## config.mk

```make
export PLATFORM = ihp-sg13g2
export DESIGN_NAME = wb_sdram_arbiter_flat
export DESIGN_NICKNAME = d
export VERILOG_FILES = /design/src/rtl/wb_sdram_arbiter_if.sv /design/src/rtl/wb_sdram_arbiter.sv /design/src/flat_wrapper.sv
export SDC_FILE = /design/constraint.sdc
export NUM_CORES = 1
export LEC_CHECK = 0
export BUFFER_PORTS_ARGS = -buffer_cell sg13g2_buf_1
export CORE_UTILIZATION = 38
export CTS_BUF_LIST = sg13g2_buf_4 sg13g2_buf_8
export CTS_CLUSTER_DIAMETER = 100
export DETAILED_ROUTE_END_ITERATION = 16
export GPL_TIMING_DRIVEN = 0
export MAX_ROUTING_LAYER = Metal4
export PLACE_DENSITY_LB_ADDON = 0.25
export SYNTH_ARGS = -nofsm -noshare
export SYNTH_HDL_FRONTEND = slang
export SYNTH_SLANG_ARGS = --single-unit
```

## constraint.sdc

```tcl
create_clock -name wb_clk_i -period 1.6 [get_ports wb_clk_i]
set_input_delay 0.24 -clock wb_clk_i [delete_from_list [all_inputs] [get_ports wb_clk_i]]
set_output_delay 0.24 -clock wb_clk_i [all_outputs]
set_load 0.1 [all_outputs]
```

## src/rtl/wb_sdram_arbiter_if.sv

```systemverilog
// Bundled Wishbone signals around the SDRAM arbiter: the per-master request
// vectors on one side, the single SDRAM slave port on the other.
// The slave modport is the arbiter's view (it is the slave of the masters).
// The master modport is the view of the surrounding masters and SDRAM model.
interface wb_sdram_arbiter_if #(
  parameter int NUM_MASTERS   = 4,
  parameter int data_width    = 32,
  parameter int address_width = 26
);
  logic [NUM_MASTERS-1:0]                  m_cyc_i;
  logic [NUM_MASTERS-1:0]                  m_stb_i;
  logic [NUM_MASTERS-1:0]                  m_we_i;
  logic [NUM_MASTERS*address_width-1:0]    m_addr_i;
  logic [NUM_MASTERS*data_width-1:0]       m_dat_i;
  logic [NUM_MASTERS*(data_width/8)-1:0]   m_sel_i;
  logic [NUM_MASTERS*3-1:0]                m_cti_i;
  logic [NUM_MASTERS-1:0]                  m_ack_o;
  logic [data_width-1:0]                   m_dat_o;
  logic [NUM_MASTERS-1:0]                  m_err_o;
  logic                                    s_cyc_o;
  logic                                    s_stb_o;
  logic                                    s_we_o;
  logic [address_width-1:0]                s_addr_o;
  logic [data_width-1:0]                   s_dat_o;
  logic [data_width/8-1:0]                 s_sel_o;
  logic [2:0]                              s_cti_o;
  logic                                    s_ack_i;
  logic [data_width-1:0]                   s_dat_i;
  logic [NUM_MASTERS-1:0]                  grant_o;

  modport slave (
    input  m_cyc_i, m_stb_i, m_we_i, m_addr_i, m_dat_i, m_sel_i, m_cti_i,
    input  s_ack_i, s_dat_i,
    output m_ack_o, m_dat_o, m_err_o,
    output s_cyc_o, s_stb_o, s_we_o, s_addr_o, s_dat_o, s_sel_o, s_cti_o,
    output grant_o
  );

  modport master (
    output m_cyc_i, m_stb_i, m_we_i, m_addr_i, m_dat_i, m_sel_i, m_cti_i,
    output s_ack_i, s_dat_i,
    input  m_ack_o, m_dat_o, m_err_o,
    input  s_cyc_o, s_stb_o, s_we_o, s_addr_o, s_dat_o, s_sel_o, s_cti_o,
    input  grant_o
  );
endinterface

```

## src/rtl/wb_sdram_arbiter.sv

```systemverilog
// Round-robin arbiter sharing the SDRAM controller's Wishbone slave port
// between NUM_MASTERS masters. A grant is held for the whole bus cycle
// (bursts and stb gaps included) and released when the owner drops cyc.
// Optional bus watchdog: define WB_ARB_TIMEOUT_EN to abort a granted cycle
// that sees no ack for TIMEOUT cycles (m_err_o pulse, grant dropped).
//
// state | meaning
// IDLE  | no grant; arbitrate among pending cyc requests
// BUS   | one master owns the slave port until its cyc falls
module wb_sdram_arbiter #(
  parameter int NUM_MASTERS   = 4,
  parameter int data_width    = 32,
  parameter int address_width = 26,
  parameter int TIMEOUT       = 256
) (
  input logic wb_clk_i,
  input logic wb_rst_i,
  wb_sdram_arbiter_if.slave bus
);
  localparam int IDX_W = (NUM_MASTERS > 1) ? $clog2(NUM_MASTERS) : 1;
  localparam int SEL_W = data_width / 8;

  localparam logic [0:0] IDLE = 1'b0;
  localparam logic [0:0] BUS  = 1'b1;

  localparam logic [IDX_W-1:0] LAST_RST = IDX_W'(NUM_MASTERS - 1);

  logic [0:0]             state_q;
  logic [NUM_MASTERS-1:0] grant_q;
  logic [IDX_W-1:0]       gidx_q;
  logic [IDX_W-1:0]       last_q;
  logic [IDX_W-1:0]       pick_idx;
  logic [IDX_W-1:0]       cand;
  logic                   pick_valid;
  logic                   cyc_g;
  logic                   kill;

  assign cyc_g = bus.m_cyc_i[gidx_q];

  // Pick the first requester after the last owner, wrapping around.
  always_comb begin
    pick_valid = 1'b0;
    pick_idx   = '0;
    cand       = '0;
    for (int i = 1; i <= NUM_MASTERS; i++) begin
      cand = IDX_W'((int'(last_q) + i) % NUM_MASTERS);
      if (!pick_valid && bus.m_cyc_i[cand]) begin
        pick_valid = 1'b1;
        pick_idx   = cand;
      end
    end
  end

`ifdef WB_ARB_TIMEOUT_EN
  localparam int CNT_W = (TIMEOUT > 1) ? $clog2(TIMEOUT + 1) : 1;
  logic [CNT_W-1:0] tmo_q;

  // Watchdog down-counter: reloaded while idle and on every ack; reaching
  // zero in BUS without an ack aborts the cycle in that same clock.
  always_ff @(posedge wb_clk_i) begin
    if (wb_rst_i)
      tmo_q <= '0;
    else if (state_q == IDLE || bus.s_ack_i)
      tmo_q <= CNT_W'(TIMEOUT - 1);
    else if (tmo_q != '0)
      tmo_q <= tmo_q - 1'b1;
  end

  assign kill = (state_q == BUS) && !bus.s_ack_i && (tmo_q == '0);
`else
  assign kill = 1'b0;
`endif

  // Grant FSM: register the winner, hold until its cyc drops (or watchdog).
  always_ff @(posedge wb_clk_i) begin
    if (wb_rst_i) begin
      state_q <= IDLE;
      grant_q <= '0;
      gidx_q  <= '0;
      last_q  <= LAST_RST;
    end else begin
      case (state_q)
        IDLE: begin
          if (pick_valid) begin
            state_q <= BUS;
            grant_q <= NUM_MASTERS'(1) << pick_idx;
            gidx_q  <= pick_idx;
          end
        end
        default: begin
          if (!cyc_g || kill) begin
            state_q <= IDLE;
            grant_q <= '0;
            last_q  <= gidx_q;
          end
        end
      endcase
    end
  end

  // Request mux towards the slave and ack/err routing back to the owner only.
  always_comb begin
    bus.s_cyc_o  = 1'b0;
    bus.s_stb_o  = 1'b0;
    bus.s_we_o   = 1'b0;
    bus.s_addr_o = '0;
    bus.s_dat_o  = '0;
    bus.s_sel_o  = '0;
    bus.s_cti_o  = '0;
    bus.m_ack_o  = '0;
    bus.m_err_o  = '0;
    if (state_q == BUS) begin
      bus.s_cyc_o  = cyc_g & ~kill;
      bus.s_stb_o  = bus.m_stb_i[gidx_q] & ~kill;
      bus.s_we_o   = bus.m_we_i[gidx_q];
      bus.s_addr_o = bus.m_addr_i[gidx_q*address_width +: address_width];
      bus.s_dat_o  = bus.m_dat_i[gidx_q*data_width +: data_width];
      bus.s_sel_o  = bus.m_sel_i[gidx_q*SEL_W +: SEL_W];
      bus.s_cti_o  = bus.m_cti_i[gidx_q*3 +: 3];
      bus.m_ack_o[gidx_q] = bus.s_ack_i & ~kill;
      bus.m_err_o[gidx_q] = kill;
    end
  end

  assign bus.m_dat_o = bus.s_dat_i;
  assign bus.grant_o = grant_q;
endmodule

```

## src/flat_wrapper.sv

```systemverilog
// flat-port wrapper written by rule: the top's interface ports become plain ports
module wb_sdram_arbiter_flat 
#(
  parameter int NUM_MASTERS   = 4,
  parameter int data_width    = 32,
  parameter int address_width = 26,
  parameter int TIMEOUT       = 256
)
  (wb_clk_i, wb_rst_i, bus_m_cyc_i, bus_m_stb_i, bus_m_we_i, bus_m_addr_i, bus_m_dat_i, bus_m_sel_i, bus_m_cti_i, bus_s_ack_i, bus_s_dat_i, bus_m_ack_o, bus_m_dat_o, bus_m_err_o, bus_s_cyc_o, bus_s_stb_o, bus_s_we_o, bus_s_addr_o, bus_s_dat_o, bus_s_sel_o, bus_s_cti_o, bus_grant_o);
  wb_sdram_arbiter_if #(.NUM_MASTERS(NUM_MASTERS), .data_width(data_width), .address_width(address_width)) bus_i ();
  input logic wb_clk_i;
  input logic wb_rst_i;
  input wire logic [$bits(bus_i.m_cyc_i)-1:0] bus_m_cyc_i;
  input wire logic [$bits(bus_i.m_stb_i)-1:0] bus_m_stb_i;
  input wire logic [$bits(bus_i.m_we_i)-1:0] bus_m_we_i;
  input wire logic [$bits(bus_i.m_addr_i)-1:0] bus_m_addr_i;
  input wire logic [$bits(bus_i.m_dat_i)-1:0] bus_m_dat_i;
  input wire logic [$bits(bus_i.m_sel_i)-1:0] bus_m_sel_i;
  input wire logic [$bits(bus_i.m_cti_i)-1:0] bus_m_cti_i;
  input wire logic [$bits(bus_i.s_ack_i)-1:0] bus_s_ack_i;
  input wire logic [$bits(bus_i.s_dat_i)-1:0] bus_s_dat_i;
  output wire logic [$bits(bus_i.m_ack_o)-1:0] bus_m_ack_o;
  output wire logic [$bits(bus_i.m_dat_o)-1:0] bus_m_dat_o;
  output wire logic [$bits(bus_i.m_err_o)-1:0] bus_m_err_o;
  output wire logic [$bits(bus_i.s_cyc_o)-1:0] bus_s_cyc_o;
  output wire logic [$bits(bus_i.s_stb_o)-1:0] bus_s_stb_o;
  output wire logic [$bits(bus_i.s_we_o)-1:0] bus_s_we_o;
  output wire logic [$bits(bus_i.s_addr_o)-1:0] bus_s_addr_o;
  output wire logic [$bits(bus_i.s_dat_o)-1:0] bus_s_dat_o;
  output wire logic [$bits(bus_i.s_sel_o)-1:0] bus_s_sel_o;
  output wire logic [$bits(bus_i.s_cti_o)-1:0] bus_s_cti_o;
  output wire logic [$bits(bus_i.grant_o)-1:0] bus_grant_o;
  assign bus_i.m_cyc_i = bus_m_cyc_i;
  assign bus_i.m_stb_i = bus_m_stb_i;
  assign bus_i.m_we_i = bus_m_we_i;
  assign bus_i.m_addr_i = bus_m_addr_i;
  assign bus_i.m_dat_i = bus_m_dat_i;
  assign bus_i.m_sel_i = bus_m_sel_i;
  assign bus_i.m_cti_i = bus_m_cti_i;
  assign bus_i.s_ack_i = bus_s_ack_i;
  assign bus_i.s_dat_i = bus_s_dat_i;
  assign bus_m_ack_o = bus_i.m_ack_o;
  assign bus_m_dat_o = bus_i.m_dat_o;
  assign bus_m_err_o = bus_i.m_err_o;
  assign bus_s_cyc_o = bus_i.s_cyc_o;
  assign bus_s_stb_o = bus_i.s_stb_o;
  assign bus_s_we_o = bus_i.s_we_o;
  assign bus_s_addr_o = bus_i.s_addr_o;
  assign bus_s_dat_o = bus_i.s_dat_o;
  assign bus_s_sel_o = bus_i.s_sel_o;
  assign bus_s_cti_o = bus_i.s_cti_o;
  assign bus_grant_o = bus_i.grant_o;
  wb_sdram_arbiter #(.NUM_MASTERS(NUM_MASTERS), .data_width(data_width), .address_width(address_width), .TIMEOUT(TIMEOUT)) u_core (.wb_clk_i(wb_clk_i), .wb_rst_i(wb_rst_i), .bus(bus_i));
endmodule
```

## ihp-sg13g2_excerpts/config.mk

```make
# From ihp-sg13g2/config.mk (excerpt)
# A value set with ?= is a default, which the design's own settings replace.
export DONT_USE_CELLS += \
sg13g2_lgcp_1 \
sg13g2_sighold \
sg13g2_slgcp_1 \
sg13g2_dfrbp_2
export CORE_MARGIN ?= 17.5
export PLACE_DENSITY ?= 0.65
export MIN_ROUTING_LAYER    ?= Metal2
export MAX_ROUTING_LAYER    ?= Metal5
```

## ihp-sg13g2_excerpts/tech.lef

```lef
# From ihp-sg13g2/lef/sg13g2_tech.lef (excerpt)
LAYER Metal2
  TYPE ROUTING ;
  DIRECTION VERTICAL ;
  PITCH 0.48 ;
  WIDTH 0.20 ;
END Metal2
LAYER Metal3
  TYPE ROUTING ;
  DIRECTION HORIZONTAL ;
  PITCH 0.42 ;
  WIDTH 0.20 ;
END Metal3
LAYER Metal4
  TYPE ROUTING ;
  DIRECTION VERTICAL ;
  PITCH 0.48 ;
  WIDTH 0.20 ;
END Metal4
LAYER Metal5
  TYPE ROUTING ;
  DIRECTION HORIZONTAL ;
  PITCH 0.42 ;
  WIDTH 0.20 ;
END Metal5
# From ihp-sg13g2/lef/sg13g2_stdcell.lef (excerpt)
SITE CoreSite
  CLASS CORE ;
  SIZE 0.48 BY 3.78 ;
END CoreSite
```

## ihp-sg13g2_excerpts/setRC.tcl

```tcl
# From ihp-sg13g2/setRC.tcl (excerpt)
# Resistance in kohm and capacitance in pF, per um of wire. Final timing uses extracted values instead.
set_layer_rc -layer Metal2 -resistance 2.53519E-03 -capacitance 1.69121E-04
set_layer_rc -layer Metal3 -resistance 1.54329E-03 -capacitance 1.82832E-04
set_layer_rc -layer Metal4 -resistance 6.31424E-04 -capacitance 1.66454E-04
set_layer_rc -layer Metal5 -resistance 6.84051E-04 -capacitance 8.57431E-05
set_wire_rc -signal -resistance 2.07259E-03 -capacitance 1.73072E-04
set_wire_rc -clock -resistance 2.48603E-03 -capacitance 1.44812E-04
```

## ihp-sg13g2_excerpts/cells.lib

```liberty
/* Parts of the Liberty data used for synthesis and timing (excerpt, values as in the source).
   Cells: for some kinds of gate, the type with the most instances after synthesis of run 1. Some
   cells of the worst setup path after layout of run 1 are included. Some of that path's arcs have
   their delay table, with only the index points near the path's slews and loads. Where several
   tables fit an arc's edges, the slowest sets its delay; tables that set no delay on this path are
   left out. Further tables are examples, with their first few index points only. Other cells,
   attributes and tables are omitted. */
/* ihp-sg13g2/lib/sg13g2_stdcell_typ_1p20V_25C.lib */
library (sg13g2_stdcell_typ_1p20V_25C) {
  delay_model : table_lookup;
  capacitive_load_unit (1,pf);
  leakage_power_unit : "1pW";
  time_unit : "1ns";
  voltage_unit : "1V";
  input_threshold_pct_fall : 50;
  input_threshold_pct_rise : 50;
  nom_temperature : 25;
  nom_voltage : 1.2;
  output_threshold_pct_fall : 50;
  output_threshold_pct_rise : 50;
  slew_lower_threshold_pct_fall : 20;
  slew_lower_threshold_pct_rise : 20;
  slew_upper_threshold_pct_fall : 80;
  slew_upper_threshold_pct_rise : 80;
  operating_conditions (sg13g2_stdcell_typ_1p20V_25C) {
    process : 1;
    temperature : 25;
    voltage : 1.2;
  }
  power_lut_template (POWER_7x7ds1) {
    variable_1 : input_transition_time;
    variable_2 : total_output_net_capacitance;
  }
  lu_table_template (TIMING_DELAY_7x7ds1) {
    variable_1 : input_net_transition;
    variable_2 : total_output_net_capacitance;
  }
  cell (sg13g2_and2_1) {
    area : 9.072;
    cell_leakage_power : 137.61;
    pin (X) {
      direction : "output";
      function : "(A*B)";
      timing () {
        related_pin : "B";
        timing_sense : positive_unate;
        timing_type : combinational;
        cell_fall (TIMING_DELAY_7x7ds1) {
          index_1 ("0.0186, 0.0966");
          index_2 ("0.001, 0.0234");
          values ( \
            "0.0614448, 0.117965", \
            "0.0973659, 0.155017" \
          );
        }
      }
    }
    pin (A) {
      direction : "input";
      capacitance : 0.00254256;
    }
    pin (B) {
      direction : "input";
      capacitance : 0.00253612;
    }
  }
  cell (sg13g2_buf_1) {
    area : 7.2576;
    cell_leakage_power : 110.317;
    pin (X) {
      direction : "output";
      function : "A";
      timing () {
        related_pin : "A";
        timing_sense : positive_unate;
        timing_type : combinational;
        cell_rise (TIMING_DELAY_7x7ds1) {
          index_1 ("0.0966, 0.174, 0.3294");
          index_2 ("0.001, 0.0234");
          values ( \
            "0.0829743, 0.149228", \
            "0.103788, 0.170779", \
            "0.132908, 0.202704" \
          );
        }
      }
    }
    pin (A) {
      direction : "input";
      capacitance : 0.00226339;
    }
  }
  cell (sg13g2_buf_2) {
    area : 9.072;
    pin (X) {
      direction : "output";
      function : "A";
      timing () {
        related_pin : "A";
        timing_sense : positive_unate;
        timing_type : combinational;
        cell_fall (TIMING_DELAY_7x7ds1) {
          index_1 ("0.0186, 0.0966");
          index_2 ("0.0468, 0.078, 0.1296, 0.216");
          values ( \
            "0.122568, 0.157706, 0.215185, 0.311077", \
            "0.160149, 0.195372, 0.252816, 0.348678" \
          );
        }
      }
    }
    pin (A) {
      direction : "input";
      capacitance : 0.00261926;
    }
  }
  cell (sg13g2_buf_8) {
    area : 23.5872;
    pin (X) {
      direction : "output";
      function : "A";
      timing () {
        related_pin : "A";
        timing_sense : positive_unate;
        timing_type : combinational;
        cell_rise (TIMING_DELAY_7x7ds1) {
          index_1 ("0.0186, 0.0966, 0.174");
          index_2 ("0.001, 0.1872, 0.312");
          values ( \
            "0.0558704, 0.128711, 0.172578", \
            "0.0936785, 0.167695, 0.211413", \
            "0.118276, 0.194256, 0.23788" \
          );
        }
      }
    }
    pin (A) {
      direction : "input";
      capacitance : 0.00856578;
    }
  }
  cell (sg13g2_dfrbpq_1) {
    area : 48.9888;
    pin (Q) {
      direction : "output";
      function : "IQ";
      timing () {
        related_pin : "CLK";
        timing_sense : non_unate;
        timing_type : rising_edge;
        cell_rise (TIMING_DELAY_7x7ds1) {
          index_1 ("0.0186, 0.0966");
          index_2 ("0.001, 0.0234, 0.039");
          values ( \
            "0.156312, 0.221556, 0.264872", \
            "0.193883, 0.259702, 0.303134" \
          );
        }
      }
    }
    pin (CLK) {
      direction : "input";
      capacitance : 0.00276968;
    }
    pin (D) {
      direction : "input";
      capacitance : 0.00141962;
    }
    pin (RESET_B) {
      direction : "input";
      capacitance : 0.00508666;
    }
    ff (IQ,IQN) {
      clear : "RESET_B'";
      clocked_on : "CLK";
      next_state : "D";
    }
  }
  cell (sg13g2_mux4_1) {
    area : 38.1024;
    cell_leakage_power : 464.975;
    pin (X) {
      direction : "output";
      function : "(A0*(!S0*!S1))+(A1*(S0*!S1))+(A2*(!S0*S1))+(A3*(S0*S1))";
      timing () {
        related_pin : "S1";
        timing_sense : negative_unate;
        timing_type : combinational;
        when : "(A0 * !A2 * !S0)";
        cell_fall (TIMING_DELAY_7x7ds1) {
          index_1 ("0.0186, 0.0966");
          index_2 ("0.001, 0.0234");
          values ( \
            "0.10757, 0.187725", \
            "0.14176, 0.220658" \
          );
        }
      }
      internal_power () {
        related_pin : "S1";
        rise_power (POWER_7x7ds1) {
          index_1 ("0.0186, 0.0966");
          index_2 ("0.001, 0.0234");
          values ( \
            "0.00743647, 0.00773567", \
            "0.00772987, 0.00809227" \
          );
        }
      }
    }
    pin (A0) {
      direction : "input";
      capacitance : 0.0027824;
    }
    pin (A1) {
      direction : "input";
      capacitance : 0.00275974;
    }
    pin (A2) {
      direction : "input";
      capacitance : 0.00278105;
    }
    pin (A3) {
      direction : "input";
      capacitance : 0.00284281;
    }
    pin (S0) {
      direction : "input";
      capacitance : 0.00824878;
    }
    pin (S1) {
      direction : "input";
      capacitance : 0.00501805;
    }
  }
}
```

[The excerpt's cells in the synthesized netlist of run 1]
Cells by type
  and2_1: number 70, area of all instances 635.0 um^2
  mux4_1: number 67, area of all instances 2552.9 um^2
  buf_1: number 49, area of all instances 355.6 um^2
  dfrbpq_1: number 9, area of all instances 440.9 um^2
  buf_8: number 9, area of all instances 212.3 um^2
  buf_2: number 1, area of all instances 9.1 um^2
  other types (26): number 66, area of all instances 705.8 um^2
  total: number 271, area of all instances 4911.5 um^2

[Cell delays on the worst setup path of the routed design of run 1]
Loads are pin plus wire capacitance. Wire resistance can move a delay away from a plain table lookup.
Launch
  path kind: reg-to-output
  clock arrival at the launching flip-flop: 0.1670 ns
Arc by arc
  dfrbpq_1: pins CLK -> Q, edge in and out rise -> rise, wire delay to the input 0.0000 ns, slew at the input 0.0419 ns, fanout 1, load 0.0100 pF, arc delay 0.1936 ns, arrival at the output 0.3606 ns
  buf_8: pins A -> X, edge in and out rise -> rise, wire delay to the input 0.0001 ns, slew at the input 0.0499 ns, fanout 3, load 0.0155 pF, arc delay 0.0767 ns, arrival at the output 0.4374 ns
  buf_2: pins A -> X, edge in and out rise -> rise, wire delay to the input 0.0001 ns, slew at the input 0.0226 ns, fanout 8, load 0.0451 pF, arc delay 0.1251 ns, arrival at the output 0.5627 ns
  buf_1: pins A -> X, edge in and out rise -> rise, wire delay to the input 0.0008 ns, slew at the input 0.1003 ns, fanout 3, load 0.0216 pF, arc delay 0.1446 ns, arrival at the output 0.7081 ns
  buf_4: pins A -> X, edge in and out rise -> rise, wire delay to the input 0.0004 ns, slew at the input 0.0957 ns, fanout 8, load 0.0628 pF, arc delay 0.1626 ns, arrival at the output 0.8710 ns
  mux4_1: pins S1 -> X, edge in and out rise -> fall, wire delay to the input 0.0014 ns, slew at the input 0.0785 ns, fanout 1, load 0.0050 pF, arc delay 0.1481 ns, arrival at the output 1.0205 ns
  and2_1: pins B -> X, edge in and out fall -> fall, wire delay to the input 0.0000 ns, slew at the input 0.0435 ns, fanout 1, load 0.0035 pF, arc delay 0.0793 ns, arrival at the output 1.0998 ns
  buf_2: pins A -> X, edge in and out fall -> fall, wire delay to the input 0.0000 ns, slew at the input 0.0227 ns, fanout 1, load 0.1046 pF, arc delay 0.1881 ns, arrival at the output 1.2879 ns
At the end point
  data arrival time: 1.2896 ns
  data required time: 1.3600 ns
  path slack: 0.0704 ns

==> results of run 1 <==
worst max-delay path, stage by stage, from the launching register on:
cell      delay [ns]
dfrbpq_1        0.19
buf_8           0.08
buf_2           0.13
buf_1           0.14
buf_4           0.16
mux4_1          0.15
and2_1          0.08
buf_2           0.19
registers in the layout, summed over array words and instances, names as in the netlist:
register and count:
u_core.state_q 1, u_core.gidx_q 2, u_core.last_q 2, u_core.bus.grant_o 4
cells by family after synthesis:
family	after synthesis	synth area share [%]
other	2	0.2955
buffers and inverters	70	14.52
AO/OA/AOI/OAI	19	3.989
AND/OR/NAND/NOR	101	19.06
flip-flops	9	8.977
multiplexers	70	53.16
how the worst max path moves through the flow:
stage                                   to  slack [ns]  depth (start not counted)
final                       bus_s_dat_o[0]        0.07                          7
after global routing        bus_s_sel_o[2]       0.008                          7
after CTS                  bus_s_dat_o[11]        0.02                          7
after detailed placement  bus_s_addr_o[12]       -0.48                          7
after global placement      bus_s_sel_o[2]        0.21                          5
after floorplan             bus_m_ack_o[0]       -0.05                          4
power breakdown:
part           total (mW)  switching [mW]  internal (mW)
combinational        2.10            1.25          0.853
sequential          0.332         0.00722          0.325
clock               0.125          0.0544         0.0707
total                2.56            1.31           1.25
through the flow:
step	area [um2]	TNS, ns	utilization, %
after floorplan	4991	-0.09602	-
after global placement	7757	0	62.46
after detailed placement	7931	-24.44	63.87
after CTS	8466	0	68.18
after global routing	8600	0	69.26
final	8600	0	69.26
Yosys cell counts (2+ instances only):
| cell type | n | area, um2 |
|---|---|---|
| nor3_1 | 2 | 18.14 |
| and3_1 | 3 | 38.10 |
| mux4_1 | 67 | 2553 |
| mux2_2 | 2 | 39.92 |
| inv_1 | 6 | 32.66 |
| buf_8 | 9 | 212.3 |
| buf_4 | 4 | 58.06 |
| a21o_1 | 3 | 38.10 |
| nand3_1 | 4 | 36.29 |
| nor2_1 | 3 | 21.77 |
| dfrbpq_1 | 9 | 440.9 |
| o21ai_1 | 8 | 72.58 |
| or3_1 | 2 | 25.40 |
| nand2_1 | 6 | 43.55 |
| a21oi_1 | 5 | 45.36 |
| nand4_1 | 4 | 43.55 |
| and2_1 | 70 | 635.0 |
| buf_1 | 49 | 355.6 |
| nor2b_1 | 2 | 18.14 |
cell type report:
class	instances	area (um2)	share of cell area (%)
tie	13	94.35	1.097
inverter	6	32.66	0.3797
buffer	64	682.2	7.932
clock inverter	1	5.443	0.06329
sequential	9	440.9	5.127
multi-input combinational	190	3743	43.52
timing repair buffer	405	3558	41.37
clock buffer	3	43.55	0.5063
metal layers:
layer / global-route usage [%] / part of all wire [%] / vias to the layer above
Metal5: - / 0 / -
Metal4: 0.4378 / 5.2 / 0
Metal3: 21.60 / 43 / 179
Metal2: 39.34 / 52 / 1856
Metal1: - / - / 1905
repair_timing:
item | in CTS | in global routing
setup endpoints to repair | 70 | 61
gates resized for setup | 144 | 22
hold buffers | 0 | 0
==> impl_metrics.toml, run 1 <==
[sta]
final-setup-viol-count = 0
slew_violations = 0
fin_hold_ws_ns = 0.3011
fin_crit_ns = 1.530
rsz0062_at_grt = "false"
fmax_ghz = 0.6538
worst_pin_slew_ns = 0.4736
min_period_over_period_pct = 95.60
drv_fanout = 0
finalHoldViolCount = 0
slew_headroom_pct = 81.11
fin_skew_ns = 0.003423
setup_slack_ns = 0.07044

[job]
maxCapViolCount = 0

[layout]
num_antenna_cells = 0
drive_above_1_share_pct = 15.48
fin_cells = 691
fillCellCount = 601
final_cell_mix = "buf_1, buf_4, and2_1, mux4_1, buf_8"
areaGrowthSynthToFinish_pct = 75.10
final_common_cell = "buf_1"
layout.nets = 999

[setup_path]
regToRegSetupSlack_ns = 0.45
start_kind = "register"
r2r-end = "u_core.last_q[1]"
worst-path-max-fanout = 8
worstPathRequired_ns = 1.36
critPathCaptureType = "output pin"
timing.rr.start = "u_core.gidx_q[1]"
reg2reg_depth = 7
path_class = "reg -> out"
cp-startpoint = "u_core.gidx_q[1]"
crit_arrival_ns = 1.29

[cts]
cts_root_buf = "buf_4"
clockBufferDepth = 2
cts_num_sinks = 9
h-tree-depth = 1
path_clk_slew_ns = 0.04
cts_setup_buffers = 0
cts_inserted_buffers = 3
insertion_delay_ns = 0.17
cts_tree = "done"

[global_routing]
grt_pass1_vias = 3919
grt_pass1_wl_um = 35120
antenna_found_initial = 0
grt_max_degree = 9
track_usage_pct = 20.56
grt.overflow.total = 0

[routing]
ant_nets = 0
wl_um = 26160
wirelength_metal2_um = 13620
drc = 0
drt-initial-drc-count = 338
dr.pass1.iters = 4
vias = 3940
metal3_length_um = 11180
wl_per_cell_um = 37.86
wl_metal4_um = 1367
post_drt_via_cell_ratio = 5.702

[min_path]
hold_class = "in -> reg"
whs_path_depth = 2
worstHoldStart = "wb_rst_i"
holdPathEnd = "u_core.state_q"

[synth]
syn_area_um2 = 4912
yosysWarningCount = 1
synth_ff_type = "dfrbpq_1"
ys_types = 32
syn_area_per_cell_um2 = 18.12
seq_area_frac_synth_pct = 8.977
synthCells = 271
yosys_register_bits = 9

[placement]
numPortBuffers = 381
gp_congestion = 0.8072
dp.cells = 687
hpwl_um = 23200
dp_slack_ns = -0.4792

[power_and_ir_drop]
power_leakage_nw = 312.9
p_per_area_nw_per_um2 = 297.2
power_mw = 2.556
ir_worst_vdd_mv = 4.247

[die]
n_tap_cell = 0
coreArea_um2 = 12420
initial_utilization_pct = 39.55
rows = 29
die_area_um2 = 22110
io_pins = 419
die_x_um = 148.7
dieHeight_um = 148.7

[run_status]
status = "finished clean"
(Power assumes the default switching activity.)
==> run 2, diff against run 1 <==
CELL_PAD_IN_SITES_DETAIL_PLACEMENT = 0   (was unset)
CELL_PAD_IN_SITES_GLOBAL_PLACEMENT = 2   (was unset)
CORE_UTILIZATION = 19   (was 38)
GPL_ROUTABILITY_DRIVEN = 1   (was unset)
==> run 2 against run 1 <==
- clock skew shrank 0.0028 ns
- cell area shrank 0.99%
- largest power group unchanged
- non-clock buffer count is the same
- flip-flop and latch count is the same
- register-to-register slack is essentially flat
- critical endpoint is now bus_s_addr_o[14]
- critical path type unchanged
- via count shrank 6.4%
==> impl_metrics.toml, run 2 (synthesis results as in run 1) <==
[sta]
fmax_ghz = 0.6597
fin_skew_ns = 0.0005887
fin_crit_ns = 1.516
worst_pin_slew_ns = 0.4539
min_period_over_period_pct = 94.74
drv_fanout = 0
slew_headroom_pct = 81.90
fin_setup_tns_ns = 0
setup_slack_ns = 0.08416
rsz0062_at_grt = "false"
final-setup-viol-count = 0
finalHoldViolCount = 0
slew_violations = 0

[layout]
layout.nets = 999
areaGrowthSynthToFinish_pct = 73.37
largest_reg_flops = 4
drive_above_1_share_pct = 15.34
final_common_cell = "buf_1"
fillCellCount = 1747
num_antenna_cells = 0
final_cell_mix = "buf_1, and2_1, mux4_1, buf_4, buf_2"

[global_routing]
antenna_found_initial = 0
grt.overflow.total = 0
use_metal4_pct = 0
metal2_usage_pct = 20.46
grt_pass1_wl_um = 35620
busiest_layer = "Metal2"
grt_pass1_vias = 4088
track_usage_pct = 11.89
grt_max_degree = 9
use_metal3_pct = 14.46

[job]
maxCapViolCount = 0

[run_status]
status = "finished clean"

[routing]
drt-initial-drc-count = 131
ant_nets = 0
vias = 3689
wl_per_cell_um = 37.82
drc = 0
post_drt_via_cell_ratio = 5.339
wl_um = 26130
dr.pass1.iters = 4

[setup_path]
worst-path-max-fanout = 8
worstPathRequired_ns = 1.36
path_class = "reg -> out"
cp_num_buf_inv = 5
critPathCaptureType = "output pin"
crit_top_cell = "buf_4"
cp_top_family = "buffers and inverters"
cp_slowest_stage_delay_ns = 0.25
start_kind = "register"
crit_arrival_ns = 1.28
crit_chain = "buf_4 -> buf_8 -> buf_8 -> buf_4 -> mux4_1 -> and2_1 -> buf_4"
critical_path.slowest_cell = "mux4_1"

[die]
io_pins = 419
n_tap_cell = 0
die_area_um2 = 38330
initial_utilization_pct = 19.30
rows = 42
dieHeight_um = 195.8
die_x_um = 195.8
coreArea_um2 = 25450

[cts]
cts_tree = "done"
cts_inserted_buffers = 3
clockBufferDepth = 2
path_clk_slew_ns = 0.03
cts_num_sinks = 9
cts_root_buf = "buf_8"
cts-hold-fix-buffers = 0
cts_setup_buffers = 0
h-tree-depth = 1
insertion_delay_ns = 0.12

[placement]
dp_slack_ns = -0.5836
gp_congestion = 0.8385
numPortBuffers = 381
hpwl_um = 23950

[power_and_ir_drop]
ir_worst_vdd_mv = 2.371
p_per_area_nw_per_um2 = 305.8
power_leakage_nw = 1107
power_mw = 2.604

[min_path]
hold_class = "reg -> reg"
==> run 2: cell types whose count changed in the layout (fill, tap and decap cells not counted) <==
| cell | change |
|---|---|
| buf_8 | +1 |
| buf_2 | +16 |
| buf_1 | +1 |
| buf_4 | -18 |
==> run 2: path summary, 6_finish.rpt <==
check	cells after the start	start	end	slack (ns)
setup / recovery	7	u_core.gidx_q[0]	bus_s_addr_o[14]	0.08
hold / removal	2	u_core.bus.grant_o[1]	u_core.bus.grant_o[1]	0.30
setup reg to reg	7	u_core.gidx_q[1]	u_core.last_q[1]	0.44
hold reg to reg	2	u_core.bus.grant_o[1]	u_core.bus.grant_o[1]	0.30
==> run 2: final cells by class <==
cell class                      count  area (um2)  area share (%)
Buffer                             64       682.2           8.012
Clock buffer                        3       70.76          0.8310
Clock inverter                      1       5.443         0.06392
Inverter                            6       32.66          0.3835
Multi-Input combinational cell    190        3743           43.96
Sequential cell                     9       440.9           5.178
Tie cell                           13       94.35           1.108
Timing Repair Buffer              405        3446           40.46
==> run 2: metrics by stage <==
| stage | hold slack (ns) | util, % | instances | instance area, um2 |
|---|---|---|---|---|
| 6_report | 0.2962 | 33.45 | 691 | 8515 |
| 5_1_grt | 0.3261 | 33.45 | 691 | 8515 |
| 4_1_cts | 0.3015 | 32.46 | 691 | 8263 |
| 3_5_place_dp | 0.2916 | 31.16 | 687 | 7931 |
| 3_3_place_gp | 0.2915 | 30.47 | 663 | 7757 |
| 2_1_floorplan | 0.2927 | - | 282 | 4991 |
==> run 2: layer usage <==
metal   wire length, um  up-vias
Metal1                -     1899
Metal2            13400     1746
Metal3            12430       44
Metal4              300        0
Metal5                0        -
==> run 2: worst min-delay path, delay by kind of cell, from the launching register on <==
kind | cells | cell delay (ns)
AOI/OAI and AO/OA | 1 | 0.04
and+or+nand+nor | 1 | 0.04
DFF | 1 | 0.17
==> run 2: repair_timing <==
| action | in CTS | in global routing |
|---|---|---|
| hold endpoints to repair | 0 | 0 |
| setup endpoints to repair | 70 | 59 |
| gates cloned | 0 | 0 |
| resized for setup | 101 | 45 |
==> run 2: report_power, final <==
part	switching (mW)	internal [mW]
Combinational	1.24	0.830
Sequential	0.00696	0.326
Clock	0.0626	0.140
Total	1.31	1.30
==> run 3, diff against run 2 <==
==> constraint.sdc (replaced) <==
create_clock -name wb_clk_i -period 1.6 [get_ports wb_clk_i]
set_input_delay 0.16 -clock wb_clk_i [delete_from_list [all_inputs] [get_ports wb_clk_i]]
set_output_delay 0.16 -clock wb_clk_i [all_outputs]
set_load 0.1 [all_outputs]
==> run 3 against run 2 <==
- clock skew about the same
- cell area down 0.49%
- final cell count unchanged
- register-to-register slack about the same
- wire length about the same
- hold slack worse by 0.035 ns
- critical endpoint is now bus_s_addr_o[8]
- largest cell class unchanged
- largest power group unchanged
==> impl_metrics.toml, run 3 (synthesis results as in run 1) <==
[routing]
wl_per_cell_um = 37.79
metal3_length_um = 12360
ant_nets = 0
drc = 0
wl_metal4_um = 490
vias = 3655
dr.pass1.iters = 4
post_drt_via_cell_ratio = 5.289
drt-initial-drc-count = 123
wirelength_metal2_um = 13260
wl_um = 26110

[sta]
fin_setup_tns_ns = 0
rsz0062_at_grt = "false"
drv_fanout = 0
slew_violations = 0
finalHoldViolCount = 0
worst_pin_slew_ns = 0.4536
slew_headroom_pct = 81.91
min_period_over_period_pct = 92.64
fin_crit_ns = 1.482
setup_slack_ns = 0.1177
fin_skew_ns = 0.0006022
final-setup-viol-count = 0
fmax_ghz = 0.6746

[layout]
ff_latch_area_um2 = 440.9
fillCellCount = 1742
final_common_cell = "buf_1"
fin_cells = 691
layout.nets = 999
multiInputGateArea_um2 = 3743
num_antenna_cells = 0
areaGrowthSynthToFinish_pct = 72.52
drive_above_1_share_pct = 14.91
final_cell_mix = "buf_1, and2_1, mux4_1, buf_4, buf_2"
largest_reg_flops = 4

[cts]
cts_tree = "done"
cts_root_buf = "buf_8"
cts_inserted_buffers = 3
h-tree-depth = 1
cts-hold-fix-buffers = 0
cts_setup_buffers = 0
cts_resized = 90
cts_num_sinks = 9
path_clk_slew_ns = 0.02
insertion_delay_ns = 0.12
clockBufferDepth = 2

[min_path]
whs_path_depth = 2
hold_class = "in -> reg"
holdPathEnd = "u_core.state_q"
worstHoldStart = "wb_rst_i"

[global_routing]
grt.overflow.total = 0
antenna_found_initial = 0
track_usage_pct = 11.84
grt_pass1_wl_um = 35440
grt_max_degree = 9
grt_pass1_vias = 4073

[setup_path]
worst-path-max-fanout = 8
crit_arrival_ns = 1.32
start_kind = "register"
worstPathRequired_ns = 1.44
regToRegSetupSlack_ns = 0.44
timing.rr.start = "u_core.gidx_q[1]"
path_class = "reg -> out"
critPathCaptureType = "output pin"
r2r-end = "u_core.last_q[1]"
reg2reg_depth = 7

[die]
initial_utilization_pct = 19.30
die_area_um2 = 38330
dieHeight_um = 195.8
coreArea_um2 = 25450
rows = 42
die_x_um = 195.8
io_pins = 419
n_tap_cell = 0

[power_and_ir_drop]
power_leakage_nw = 1110
p_per_area_nw_per_um2 = 306.4
ir_worst_vdd_mv = 2.184
power_mw = 2.596

[placement]
dp_slack_ns = -0.5036
gp_congestion = 0.8385
hpwl_um = 23950
numPortBuffers = 381
dp.cells = 687

[run_status]
status = "finished clean"

[job]
maxCapViolCount = 0
-- run 3: area by class of cell --
cell class / instances / share of cell area [%]
Multi-Input combinational cell: 190 / 44.18
Timing Repair Buffer: 405 / 40.19
Buffer: 64 / 8.030
Sequential cell: 9 / 5.203
Tie cell: 13 / 1.113
Clock buffer: 3 / 0.8351
Inverter: 6 / 0.3854
Clock inverter: 1 / 0.06424
-- run 3: worst max-delay path, stage by stage (launching register included) --
cell and delay (ns):
dfrbpq_1 0.18, buf_8 0.08, buf_1 0.11, buf_1 0.25
mux4_1 0.14, and2_1 0.09, buf_1 0.35
-- run 3: metrics by stage --
step	util (%)	instance area [um2]	hold WS, ns
6_report	33.29	8473	0.2610
3_3_place_gp	30.47	7757	0.2915
5_1_grt	33.29	8473	0.2884
2_1_floorplan	-	4991	0.2127
4_1_cts	32.30	8221	0.2665
3_5_place_dp	31.16	7931	0.2916
-- run 3: report_power, final --
part           internal, mW  switching [mW]  total, mW
logic                 0.823            1.24       2.06
clock network         0.140          0.0626      0.203
registers             0.326         0.00694      0.333
total                  1.29            1.31       2.60
-- run 3: how the worst max path moves through the flow --
stage	depth (start not counted)	endpoint	from
detailed placement	7	bus_s_sel_o[3]	u_core.gidx_q[0]
global route	6	bus_s_addr_o[8]	u_core.gidx_q[1]
CTS	7	bus_s_dat_o[3]	u_core.gidx_q[0]
finish	6	bus_s_addr_o[8]	u_core.gidx_q[1]
global placement	5	bus_s_sel_o[3]	u_core.gidx_q[0]
floorplan	4	bus_m_ack_o[0]	u_core.state_q
-- run 3: routing by layer --
| layer | vias up | share of wire [%] | GRT usage (%) |
|---|---|---|---|
| Metal3 | 32 | 47 | 14.47 |
| Metal1 | 1895 | - | - |
| Metal2 | 1728 | 51 | 20.27 |
| Metal5 | - | 0 | - |
| Metal4 | 0 | 1.9 | 0 |
